===== src/rtl/pointer_sequencer.sv =====
// pointer_sequencer: per-unit weight and bias address generator that
// walks a full multi-channel kernel with a start/busy/done handshake.
//
// Ports:
//   clk, rst        clock, async active-low reset
//   start           begin a sweep (taken in IDLE only)
//   abort           cancel a running sweep, no done pulse
//   step            advance one element (RUN only)
//   start_addr      weight base of unit 0
//   unit_stride     weight base spacing between units
//   kernel_size     elements per channel
//   n_channels      channels per kernel
//   bias_base       bias address of unit 0, channel 0
//   active_units    lane enable mask, latched at start
//   addr_out        weight address per unit
//   addr_valid      per-unit valid (RUN and lane enabled)
//   bias_addr       bias address per unit
//   ch_idx          current channel index
//   last_elem       current element closes its channel
//   busy            sweep in progress
//   done            one-cycle completion pulse
module pointer_sequencer #(
  parameter int N_UNITS = 4,
  parameter int ADDR_W  = 16,
  parameter int KS_W    = 8,
  parameter int CH_W    = 8
) (
  input  logic                           clk,
  input  logic                           rst,
  input  logic                           start,
  input  logic                           abort,
  input  logic                           step,
  input  logic [ADDR_W-1:0]              start_addr,
  input  logic [ADDR_W-1:0]              unit_stride,
  input  logic [KS_W-1:0]                kernel_size,
  input  logic [CH_W-1:0]                n_channels,
  input  logic [ADDR_W-1:0]              bias_base,
  input  logic [N_UNITS-1:0]             active_units,
  output logic [N_UNITS-1:0][ADDR_W-1:0] addr_out,
  output logic [N_UNITS-1:0]             addr_valid,
  output logic [N_UNITS-1:0][ADDR_W-1:0] bias_addr,
  output logic [CH_W-1:0]                ch_idx,
  output logic                           last_elem,
  output logic                           busy,
  output logic                           done
);

  typedef enum logic [1:0] {
    ST_IDLE = 2'd0,
    ST_RUN  = 2'd1,
    ST_DONE = 2'd2
  } state_e;

  state_e state_q, state_d;

  logic [KS_W-1:0] ks_q, ks_d;
  logic [KS_W-1:0] e_q, e_d;
  logic [CH_W-1:0] nch_q, nch_d;
  logic [CH_W-1:0] c_q, c_d;
  logic [N_UNITS-1:0] mask_q, mask_d;
  logic [N_UNITS-1:0][ADDR_W-1:0] addr_q, addr_d;
  logic [N_UNITS-1:0][ADDR_W-1:0] bias_q, bias_d;
  logic last_q, last_d;

  logic zero_cfg;
  logic take_start;
  logic adv;
  logic e_last;
  logic c_last;
  logic final_step;
  logic [ADDR_W-1:0] lane_base;
  logic [ADDR_W-1:0] lane_bias;

  assign zero_cfg = (kernel_size == '0)
                 || (n_channels == '0);
  assign take_start = (state_q == ST_IDLE)
                   && start;
  // abort outranks step while running
  assign adv = (state_q == ST_RUN)
            && step && !abort;
  assign e_last = (e_q == ks_q - KS_W'(1));
  assign c_last = (c_q == nch_q - CH_W'(1));
  assign final_step = adv && e_last && c_last;

  // state register
  always_ff @(posedge clk or negedge rst) begin
    if (!rst) begin
      state_q <= ST_IDLE;
    end else begin
      state_q <= state_d;
    end
  end

  // next-state logic
  always_comb begin
    state_d = state_q;
    unique case (state_q)
      ST_IDLE: begin
        if (start) begin
          state_d = zero_cfg ? ST_DONE : ST_RUN;
        end
      end
      ST_RUN: begin
        if (abort) begin
          state_d = ST_IDLE;
        end else if (final_step) begin
          state_d = ST_DONE;
        end
      end
      ST_DONE: state_d = ST_IDLE;
      default: state_d = ST_IDLE;
    endcase
  end

  // outputs
  always_comb begin
    busy       = (state_q == ST_RUN);
    done       = (state_q == ST_DONE);
    addr_valid = busy ? mask_q : '0;
    addr_out   = addr_q;
    bias_addr  = bias_q;
    ch_idx     = c_q;
    last_elem  = last_q;
  end

  // Datapath. Lane bases are formed once at start with a running
  // sum; after that every lane only ever increments by one, weights
  // on every step and biases on each channel rollover.
  always_comb begin
    ks_d      = ks_q;
    nch_d     = nch_q;
    mask_d    = mask_q;
    e_d       = e_q;
    c_d       = c_q;
    addr_d    = addr_q;
    bias_d    = bias_q;
    last_d    = last_q;
    lane_base = start_addr;
    lane_bias = bias_base;
    if (take_start) begin
      ks_d   = kernel_size;
      nch_d  = n_channels;
      mask_d = active_units;
      e_d    = '0;
      c_d    = '0;
      last_d = !zero_cfg
            && (kernel_size == KS_W'(1));
      for (int j = 0; j < N_UNITS; j++) begin
        addr_d[j] = active_units[j]
                  ? lane_base : '0;
        bias_d[j] = active_units[j]
                  ? lane_bias : '0;
        lane_base = lane_base + unit_stride;
        lane_bias = lane_bias
                  + ADDR_W'(n_channels);
      end
    end else if (final_step) begin
      // addresses hold their last values
      last_d = 1'b0;
    end else if (adv) begin
      for (int j = 0; j < N_UNITS; j++) begin
        if (mask_q[j]) begin
          addr_d[j] = addr_q[j] + ADDR_W'(1);
        end
      end
      if (e_last) begin
        e_d    = '0;
        c_d    = c_q + CH_W'(1);
        last_d = (ks_q == KS_W'(1));
        for (int j = 0; j < N_UNITS; j++) begin
          if (mask_q[j]) begin
            bias_d[j] = bias_q[j] + ADDR_W'(1);
          end
        end
      end else begin
        e_d    = e_q + KS_W'(1);
        last_d = ((e_q + KS_W'(1))
               == (ks_q - KS_W'(1)));
      end
    end else if ((state_q == ST_RUN) && abort) begin
      last_d = 1'b0;
    end
  end

  always_ff @(posedge clk or negedge rst) begin
    if (!rst) begin
      ks_q   <= '0;
      nch_q  <= '0;
      mask_q <= '0;
      e_q    <= '0;
      c_q    <= '0;
      addr_q <= '0;
      bias_q <= '0;
      last_q <= 1'b0;
    end else begin
      ks_q   <= ks_d;
      nch_q  <= nch_d;
      mask_q <= mask_d;
      e_q    <= e_d;
      c_q    <= c_d;
      addr_q <= addr_d;
      bias_q <= bias_d;
      last_q <= last_d;
    end
  end

endmodule


===== config.mk =====
export PLATFORM = asap7
export DESIGN_NAME = pointer_sequencer
export DESIGN_NICKNAME = d
export VERILOG_FILES = /design/src/rtl/pointer_sequencer.sv
export SDC_FILE = /design/constraint.sdc
export NUM_CORES = 1
export LEC_CHECK = 0
export ABC_AREA = 1
export BUFFER_PORTS_ARGS = -buffer_cell BUFx2_ASAP7_75t_R
export CAP_MARGIN = 0
export CORE_MARGIN = 3
export CORE_UTILIZATION = 29
export CORNER = BC
export DETAILED_ROUTE_END_ITERATION = 6
export PLACE_DENSITY = 0.46
export SLEW_MARGIN = 25
export SYNTH_ARGS = -nofsm -noshare
export SYNTH_HDL_FRONTEND = slang
export SYNTH_SLANG_ARGS = --single-unit

===== constraint.sdc =====
# times in ps, capacitances in fF
create_clock -name clk -period 410 [get_ports clk]
set_input_delay 20.5 -clock clk [delete_from_list [all_inputs] [get_ports clk]]
set_output_delay 20.5 -clock clk [all_outputs]
set_load 1 [all_outputs]

==> run metrics, run 1 <==
Comb power frac=0.599; gr usage total=0.07168; Max Cap Viol=0; outcome=completed; commonest non-fill, non-tap cell in the layout=INVx1; Wirelength per Cell=approximately 2.5 um; Worst Skew=5.989 ps; syn_area_per_cell=0.1165 um2; synthesized flop and latch total=167; worst-path fanout max=15; Slew @ Worst Pin=roughly 190 ps; power share of the sequential group=0.241; post-synthesis adder-cell area fraction=0.006284; clock share of power=0.159; Crit-path slowest cell=DFFASRHQNx1; Final Max Tran Viols=0; synth unique cells=47; Place WS=-12.16 ps; Final #Nets=2649; complex-gate fraction of the synthesized area=0.2641; post-synth top area share=0.2675; leakage=163.3 nW; largest net degree at the start of global routing=57; wirelength, routed=7.204 mm; min Tclk post-route=390.5 ps; drt via density=6.787; clock insertion delay at the later pin of the skew report=approximately 64 ps; hold crit path type=input pin to register; maximum clock path buffer count=2; HPWL after detailed placement=5.800 mm; critical path cell sequence=AND2x2 -> AND2x2 -> XOR2x2 -> XOR2x2 -> AND5x1 -> AND3x1 -> NOR2x1 -> INVx2 -> AND3x2 -> INVx2 -> NOR2x1 -> BUFx6f -> OAI21x1 -> AOI22x1 -> BUFx2 -> AOI21x1 -> BUFx2; Sw Pwr=1.968 mW; Setup crit end kind=register; Synth Flop Type=DFFASRHQNx1; placed cells=between 2000 and 3000; I/O Pins=216; internal power=2.677 mW; Critical Path AT=449 ps; die width=around 35 um; Die Ht=34.57 um; site row count=104; Area Growth Syn to Fin=20.94%; final setup fails=0; share of cells above drive strength 1=0.3144; worst vdd ir=5.633 mV; number of inserted diodes=0; grt total ovfl=0; xor and xnor area share after synthesis=0.1045; First DRT Iteration DRCs=273; Sw Share=0.4236; vias=19300; Area contributors post-synth=DFFASRHQNx1 27%, NOR2x1 9.0%, AO21x1 8.8%, XOR2x2 8.2%, INVx1 7.0%; DIE AREA=1195 um2; final worst-path cycle share=0.9524; Detailed Routing Iterations Pass 1=4; Async S/R FF share, synth=1.000; Crit path buffers/inverters=5; data required time of the worst path=469 ps; register area share after synthesis=0.2675; Starting Density=0.2956; Crit Path Class=register to register; vias in the first global route=17510; worst setup margin=19.51 ps; RSZ-0062 raised after global routing=no; Synth Cell Area=236.6 um2; Hold Fails Final Rpt=0; Top Family by Delay on Critical Path=simple AND/OR/NAND/NOR gates; Rel. slew slack=0.4007; Non-Filler Instances=2844; Power Density=16230 nW/um2; Sink Count=167; TritonCTS clock tree=built; Post-route DRC=0; clock-pin slew on the worst setup and hold paths=around 11 ps; Max Freq=2561 MHz; DRT antenna net count=0; post-synth top area cell=DFFASRHQNx1; number of CTS-inserted buffers=17; Core Region=800.6 um2; most frequent cells in the layout=376 x INVx1, 347 x BUFx2, 242 x NOR2x1; CTS H-tree lvls=4; CTS Root Buffer Type=BUFx8; crit start category=register; CP peak stage delay=50 ps; largest family of logic cells by synthesized area=compound AO/OA/AOI/OAI gates; fill count=4092; post-synthesis simple-gate area fraction=0.2556; Placer Congestion=0.5624; post-synthesis cell count=2031; synth warn=1; TNS Setup=0 ps; IO Port Bufs=215; first-pass GRT wire length=around 11 mm
## state kept, by name (all words and copies together), names as in the netlist
| signal | cells |
|---|---|
| addr_out | 64 |
| bias_addr | 64 |
| ch_idx | 8 |
| e_q | 8 |
| ks_q | 8 |
| last_elem | 1 |
| mask_q | 4 |
| nch_q | 8 |
| state_q | 2 |
## synthesized netlist by cell type (50+ instances only)
master and number:
AND2x2 78, AND3x1 96, AO21x1 237, AO32x1 88, AOI21x1 84, BUFx2 58, DFFASRHQNx1 167, INVx1 381
NAND2x1 133, NOR2x1 243, OA21x2 50, OAI21x1 85, XOR2x2 121
## cell families after synthesis
logic type / Yosys count
simple gates: 637
buf+inv: 473
compound gates: 591
flops: 167
xor+xnor: 154
fa+ha+maj: 8
other cells: 1
## through the flow
stage / hold slack [ps] / cell area (um2) / total power [mW] / utilization
after CTS: 0.1147 / 285.7 / 4.691 / 0.3569
after detailed placement: 37.18 / 268.7 / 3.875 / 0.3356
after global placement: 36.90 / 268.7 / 3.865 / 0.3356
final: 6.095 / 286.2 / 4.645 / 0.3575
after floorplan: 3.597 / 244.4 / 3.247 / -
after global routing: 0.4478 / 286.2 / 4.865 / 0.3575
## metal layers
| layer | track usage | vias up | wire length [um] | share of wire |
|---|---|---|---|---|
| M7 | 0 | - | 0 | 0 |
| M6 | 0 | 0 | 0 | 0 |
| M5 | 0.02059 | 0 | 281 | 0.039 |
| M4 | 0.03323 | 154 | 747 | 0.10 |
| M3 | 0.1280 | 883 | 3120 | 0.43 |
| M2 | 0.1695 | 10760 | 3054 | 0.42 |
| M1 | - | 7508 | - | - |
## worst min-delay path, stage by stage
cell	delay, ps
BUFx2	11
BUFx2	21
OA211x2	25
## path summary, 6_finish.rpt
kind	startpoint	to	slack, ps	depth (start not counted)
worst max-delay path	ks_q[2]$_DFFE_PN0P_	bias_addr[14]$_DFFE_PN0P_	20	17
worst min-delay path	start	state_q[1]$_DFFE_PN0P_	6	3
worst max register to register	ks_q[2]$_DFFE_PN0P_	bias_addr[14]$_DFFE_PN0P_	20	17
worst min register to register	bias_addr[30]$_DFFE_PN0P_	bias_addr[30]$_DFFE_PN0P_	40	1
max in group asynchronous	rst	ch_idx[3]$_DFFE_PN0P_	295	6
min in group asynchronous	rst	bias_addr[0]$_DFFE_PN0P_	13	5
## power groups by stage
stage               Sequential (mW)  Clock (mW)  Combinational (mW)
floorplan                      1.11           0                2.14
global placement               1.13           0                2.73
detailed placement             1.13           0                2.74
CTS                            1.12       0.759                2.81
global route                   1.14       0.780                2.95
finish                         1.12       0.740                2.78
## final cells by class
class                      count  area (um2)  area share
timing repair buffer         433       33.43      0.1168
multi-input combinational   1390       149.5      0.5224
tie                          167       7.305     0.02552
tap                          261       7.611     0.02659
sequential                   167       63.31      0.2212
inverter                     394       17.55     0.06134
clock buffer                  21       6.022     0.02104
clock inverter                11       1.443    0.005044
## repair_timing
action,in CTS,in global routing
resized for setup,0,1
setup endpoints to repair,0,2
endpoints found under the hold margin,108,0
hold buffers,132,0
setup buffers,0,5
Note: power is estimated with default switching activity, not from simulation.
==> run 2, diff against run 1 <==
--- a/config.mk
+++ b/config.mk
@@ -8,11 +8,13 @@
 export ABC_AREA = 1
 export BUFFER_PORTS_ARGS = -buffer_cell BUFx2_ASAP7_75t_R
 export CAP_MARGIN = 0
+export CELL_PAD_IN_SITES_DETAIL_PLACEMENT = 1
+export CELL_PAD_IN_SITES_GLOBAL_PLACEMENT = 2
 export CORE_MARGIN = 3
 export CORE_UTILIZATION = 29
 export CORNER = BC
 export DETAILED_ROUTE_END_ITERATION = 6
-export PLACE_DENSITY = 0.46
+export PLACE_DENSITY = 0.66
 export SLEW_MARGIN = 25
 export SYNTH_ARGS = -nofsm -noshare
 export SYNTH_HDL_FRONTEND = slang
==> run metrics, run 2 (synthesized netlist as in run 1, its figures left out) <==
vias=19790; maximum clock path buffer count=2; Place WS=-16.41 ps; worst setup margin=about 16 ps; wire length on M3=3.402 mm; I/O Pins=216; TNS Setup=0 ps; Power Density=16370 nW/um2; Die Ht=34.57 um; Slew @ Worst Pin=182.3 ps; crit start category=register; FF-to-FF path depth=13; Hold Path End=addr_out[10]$_DFFE_PN0P_; number of inserted diodes=0; Critical Path AT=444 ps; CP dominant cell by count=AND2x2; Wirelength per Cell=~2.7 um; DRT antenna net count=0; Final Max Tran Viols=0; Worst Skew=6.905 ps; clock insertion delay at the later pin of the skew report=65 ps; CTS Root Buffer Type=BUFx8; RSZ-0062 raised after global routing=no; drt via density=6.986; FF-to-FF setup slack=16 ps; Final #Nets=roughly 2600; number of CTS-inserted buffers=17; CTS H-tree lvls=4; Crit-path slowest cell=DFFASRHQNx1; TritonCTS clock tree=built; Reg-to-Reg Start=ks_q[1]$_DFFE_PN0P_; final setup fails=0; M4 wire len=657 um; Rel. slew slack=0.4304; Hold Fails Final Rpt=0; Crit Path Class=register to register; worst hold stages=4; first-pass GRT wire length=11.16 mm; grt total ovfl=0; commonest non-fill, non-tap cell in the layout=INVx1; hold crit path type=input pin to register; Worst R2R End=addr_out[5]$_DFFE_PN0P_; Hold Startpoint=start_addr[10]; worst vdd ir=4.758 mV; vias in the first global route=18230; most frequent cells in the layout=377 x INVx1, 325 x BUFx2, 242 x NOR2x1; clock-pin slew on the worst setup and hold paths=about 13 ps; Sink Count=between 150 and 200; Detailed Routing Iterations Pass 1=4; die width=34.57 um; data required time of the worst path=459 ps; CP peak stage delay=about 50 ps; critical path cell sequence=AND2x2 -> AND2x2 -> XOR2x2 -> XOR2x2 -> AND5x1 -> AND3x1 -> NAND2x1 -> AND2x2 -> INVx1 -> NOR2x1 -> BUFx3 -> NOR2x1 -> AO21x1; Starting Density=0.2956; HPWL after detailed placement=6.185 mm; utilization after layout=0.3576; Placer Congestion=0.5611; Area Growth Syn to Fin=20.97%; gr usage total=0.07580; DIE AREA=about 1200 um2; leakage=163.2 nW; site row count=104; Post-CTS Resized=0; wl on M2=3.323 mm; Max Cap Viol=0; Core Region=between 800 and 900 um2; final worst-path cycle share=0.9615; worst-path fanout max=31; First DRT Iteration DRCs=303; Post-route DRC=0; outcome=completed; wirelength, routed=7.634 mm; IO Port Bufs=215; Max Freq=2537 MHz; Setup crit end kind=register; min Tclk post-route=394.2 ps; share of cells above drive strength 1=0.3108; largest net degree at the start of global routing=70
[run 2: worst max path at each step]
stage	cells past startpoint	start	slack, ps	end
floorplan	22	n_channels[0]	-24	bias_addr[61]$_DFFE_PN0P_
global placement	24	n_channels[0]	-14	bias_addr[63]$_DFFE_PN0P_
detailed placement	24	n_channels[0]	-16	bias_addr[63]$_DFFE_PN0P_
CTS	13	ks_q[2]$_DFFE_PN0P_	14	addr_out[5]$_DFFE_PN0P_
global route	16	ks_q[1]$_DFFE_PN0P_	3	bias_addr[14]$_DFFE_PN0P_
finish	13	ks_q[1]$_DFFE_PN0P_	16	addr_out[5]$_DFFE_PN0P_
[run 2: routing by layer]
metal	track usage	share of wire
M2	0.1801	0.44
M3	0.1411	0.45
M4	0.03045	0.086
M5	0.01805	0.033
M6	0	0
M7	0	0
[run 2: final cells by class]
| class | instances | area [um2] |
|---|---|---|
| clock buffers | 20 | 5.949 |
| clock inverters | 12 | 2.318 |
| fillers | 5049 | 514.3 |
| inverters | 394 | 17.54 |
| multi-input cells | 1390 | 149.5 |
| flip-flops and latches | 167 | 63.31 |
| well taps | 261 | 7.611 |
| tie cells | 167 | 7.305 |
| repair buffers | 421 | 32.73 |
[run 2: critical path, delay by kind of cell (launching register included)]
kind            cells  cell delay [ps]
buf+inv             2               66
xor+xnor            2               51
simple gates        8              182
flops               1               50
compound gates      1               14
[run 2: power by group]
group | internal [mW] | switching [mW] | total, mW
registers | 0.899 | 0.224 | 1.12
logic | 1.34 | 1.47 | 2.80
clock network | 0.440 | 0.320 | 0.760
[run 2: timing repair]
item	in CTS	in global routing
setup buffers	0	5
endpoints found under the setup margin	0	7
hold buffers	110	1
hold endpoints to repair	129	1
[run 2: stage by stage]
step / total power, mW / hold WS [ps] / cells / instance area (um2)
2_1_floorplan: 3.247 / 3.597 / 2197 / 244.4
3_3_place_gp: 3.888 / 26.63 / 2684 / 269.5
3_5_place_dp: 3.909 / 26.43 / 2684 / 269.5
4_1_cts: 4.732 / 0.05240 / 2826 / 285.8
5_1_grt: 4.906 / 1.296 / 2832 / 286.3
6_report: 4.686 / 6.716 / 2832 / 286.3
==> run 3, diff against run 2 <==
--- a/config.mk
+++ b/config.mk
@@ -5,7 +5,7 @@
 export SDC_FILE = /design/constraint.sdc
 export NUM_CORES = 1
 export LEC_CHECK = 0
-export ABC_AREA = 1
+export ABC_AREA = 0
 export BUFFER_PORTS_ARGS = -buffer_cell BUFx2_ASAP7_75t_R
 export CAP_MARGIN = 0
 export CELL_PAD_IN_SITES_DETAIL_PLACEMENT = 1
@@ -14,7 +14,7 @@
 export CORE_UTILIZATION = 29
 export CORNER = BC
 export DETAILED_ROUTE_END_ITERATION = 6
-export PLACE_DENSITY = 0.66
+export PLACE_DENSITY = 0.65
 export SLEW_MARGIN = 25
 export SYNTH_ARGS = -nofsm -noshare
 export SYNTH_HDL_FRONTEND = slang
==> constraint.sdc (replaced) <==
# times in ps, capacitances in fF
create_clock -name clk -period 410 [get_ports clk]
set_input_delay 82 -clock clk [delete_from_list [all_inputs] [get_ports clk]]
set_output_delay 82 -clock clk [all_outputs]
set_load 1 [all_outputs]
==> run metrics, run 3 <==
post-synthesis adder-cell area fraction=0.02029; syn_area_per_cell=~0.13 um2; critical path cell sequence=BUFx6f -> AND2x4 -> FAx1 -> INVx1 -> FAx1 -> INVx1 -> AND2x2 -> AO21x2 -> AOI21x1 -> INVx2 -> FAx1 -> INVx1 -> MAJx2 -> AO22x2 -> MAJx2 -> AO22x2 -> AND4x2 -> AND3x1 -> OA21x2 -> AO32x1 -> AO32x1; FF-to-FF path depth=13; first-pass GRT wire length=10.41 mm; Synth Cell Area=209.1 um2; Worst Skew=8.710 ps; worst hold stages=2; gr usage total=0.07832; share of cells above drive strength 1=0.4028; Area Growth Syn to Fin=24.26%; failing checks=setup timing; most frequent cells in the layout=252 x INVx1, 210 x BUFx2, 201 x BUFx3; vias=18340; complex-gate fraction of the synthesized area=0.3058; Hold Path End=ks_q[7]$_DFFE_PN0P_; synth warn=1; Hold Startpoint=kernel_size[7]; number of inserted diodes=0; HPWL after detailed placement=5.639 mm; Rel. slew slack=0.3585; final worst-path cycle share=1.087; DRT antenna net count=0; grt total ovfl=0; commonest non-fill, non-tap cell in the layout=INVx1; Final #Nets=approximately 2200; post-synth top area share=0.3028; synthesized flop and latch total=167; Max Freq=2243 MHz; Final Max Tran Viols=0; worst vdd ir=between 5 and 6 mV; design area=~260 um2; Power Density=14730 nW/um2; RSZ-0062 raised after global routing=yes; Placer Congestion=about 0.56; outcome=complete, but fails checks; crit start category=input pin; Sink Count=about 170; Top Family by Delay on Critical Path=adder cells; Core Region=between 700 and 800 um2; Setup crit end kind=register; leakage=146.2 nW; min Tclk post-route=445.8 ps; die width=32.85 um; Crit-path slowest cell=FAx1; Crit path buffers/inverters=5; Wirelength per Cell=2.977 um; Area contributors post-synth=DFFASRHQNx1 30%, AO21x1 8.3%, XNOR2x2 7.5%, AO32x1 7.1%, INVx1 5.3%; final setup fails=15; drt via density=7.568; post-synthesis simple-gate area fraction=0.1621; post-synthesis cell count=1648; maximum clock path buffer count=2; clock insertion delay at the later pin of the skew report=67 ps; clock-pin slew on the worst setup and hold paths=20 ps; Max Cap Viol=0; wirelength, routed=7.213 mm; First DRT Iteration DRCs=289; CTS H-tree lvls=4; Synth top cells by count=255 x INVx1, 198 x AO21x1, 167 x DFFASRHQNx1; number of CTS-inserted buffers=17; Slew @ Worst Pin=roughly 200 ps; top-count cell post-synth=INVx1; Hold Fails Final Rpt=0; Starting Density=0.2950; DIE AREA=~1100 um2; Placed Area=249.5 um2; CP peak stage delay=between 40 and 50 ps; site row count=98; Synth Flop Type=DFFASRHQNx1; register area share after synthesis=0.3028; TritonCTS clock tree=built; vias in the first global route=around 17000; largest net degree at the start of global routing=127; I/O Pins=216; Detailed Routing Iterations Pass 1=4; worst-path fanout max=3; hold_ws=26.86 ps; post-synth top area cell=DFFASRHQNx1; largest family of logic cells by synthesized area=compound AO/OA/AOI/OAI gates; Critical Path AT=just under 500 ps; Worst R2R End=ch_idx[7]$_DFFE_PN0P_; Die Ht=about 33 um; data required time of the worst path=453 ps; xor and xnor area share after synthesis=0.1198; IO Port Bufs=215; Crit Path Class=input pin to register; worst setup margin=-35.77 ps; synth unique cells=51; FF-to-FF setup slack=between 15 and 20 ps; Async S/R FF share, synth=1.000; Reg-to-Reg Start=ks_q[0]$_DFFE_PN0P_; Post-route DRC=0; CTS Root Buffer Type=BUFx8; hold crit path type=input pin to register
==> run 3: layer usage <==
layer | track usage | vias up | routed length, um
M7 | 0 | - | 0
M6 | 0 | 0 | 0
M5 | 0.02125 | 4 | 275
M4 | 0.03451 | 181 | 756
M3 | 0.1468 | 946 | 3257
M2 | 0.1806 | 10560 | 2924
M1 | - | 6645 | -
==> run 3: cell type report <==
| type | instances | area, um2 |
|---|---|---|
| fill | 4394 | 448.9 |
| tap | 246 | 7.173 |
| timing repair buffer | 426 | 35.04 |
| clock inverter | 12 | 2.114 |
| tie | 167 | 7.305 |
| clock buffer | 19 | 5.774 |
| inverter | 255 | 11.20 |
| multi-input combinational | 1131 | 127.9 |
| sequential | 167 | 63.31 |
==> run 3: worst max-delay path by stage <==
stage | startpoint | end | slack (ps) | depth (start not counted)
final | n_channels[0] | bias_addr[62]$_DFFE_PN0P_ | -36 | 21
after global routing | n_channels[0] | bias_addr[62]$_DFFE_PN0P_ | -47 | 21
after CTS | n_channels[0] | bias_addr[62]$_DFFE_PN0P_ | -30 | 21
after detailed placement | bias_base[0] | bias_addr[63]$_DFFE_PN0P_ | -106 | 22
after global placement | bias_base[0] | bias_addr[63]$_DFFE_PN0P_ | -104 | 22
after floorplan | n_channels[0] | bias_addr[62]$_DFFE_PN0P_ | -108 | 21
==> run 3: cell families after synthesis <==
| logic type | count (synthesis) |
|---|---|
| adder cells (fa/ha/maj) | 29 |
| flip-flops | 167 |
| buffers and inverters | 349 |
| XOR/XNOR | 156 |
| AO/OA/AOI/OAI | 578 |
| other | 1 |
| AND/OR/NAND/NOR | 368 |
==> run 3: power by group <==
| part | internal, mW | switching (mW) |
|---|---|---|
| clock network | 0.430 | 0.321 |
| logic | 1.09 | 0.892 |
| registers | 0.864 | 0.235 |
==> run 3: metrics by stage <==
stage | instances | setup TNS (ps) | power (mW) | utilization | setup slack, ps
detailed placement | 2374 | -2296 | 3.087 | 0.3520 | -106.2
global placement | 2374 | -2232 | 3.069 | 0.3520 | -103.7
CTS | 2418 | -209.8 | 3.869 | 0.3655 | -30.34
floorplan | 1814 | -1618 | 2.438 | - | -108.2
global route | 2423 | -440.1 | 3.998 | 0.3666 | -47.17
finish | 2423 | -264.6 | 3.828 | 0.3666 | -35.77
==> run 3: what timing repair did <==
item,4_1_cts,5_1_grt
hold buffers,0,0
pin swaps,40,20
gates resized for setup,16,7
endpoints found under the hold margin,0,0
setup buffers,13,5
setup endpoints to repair,18,24
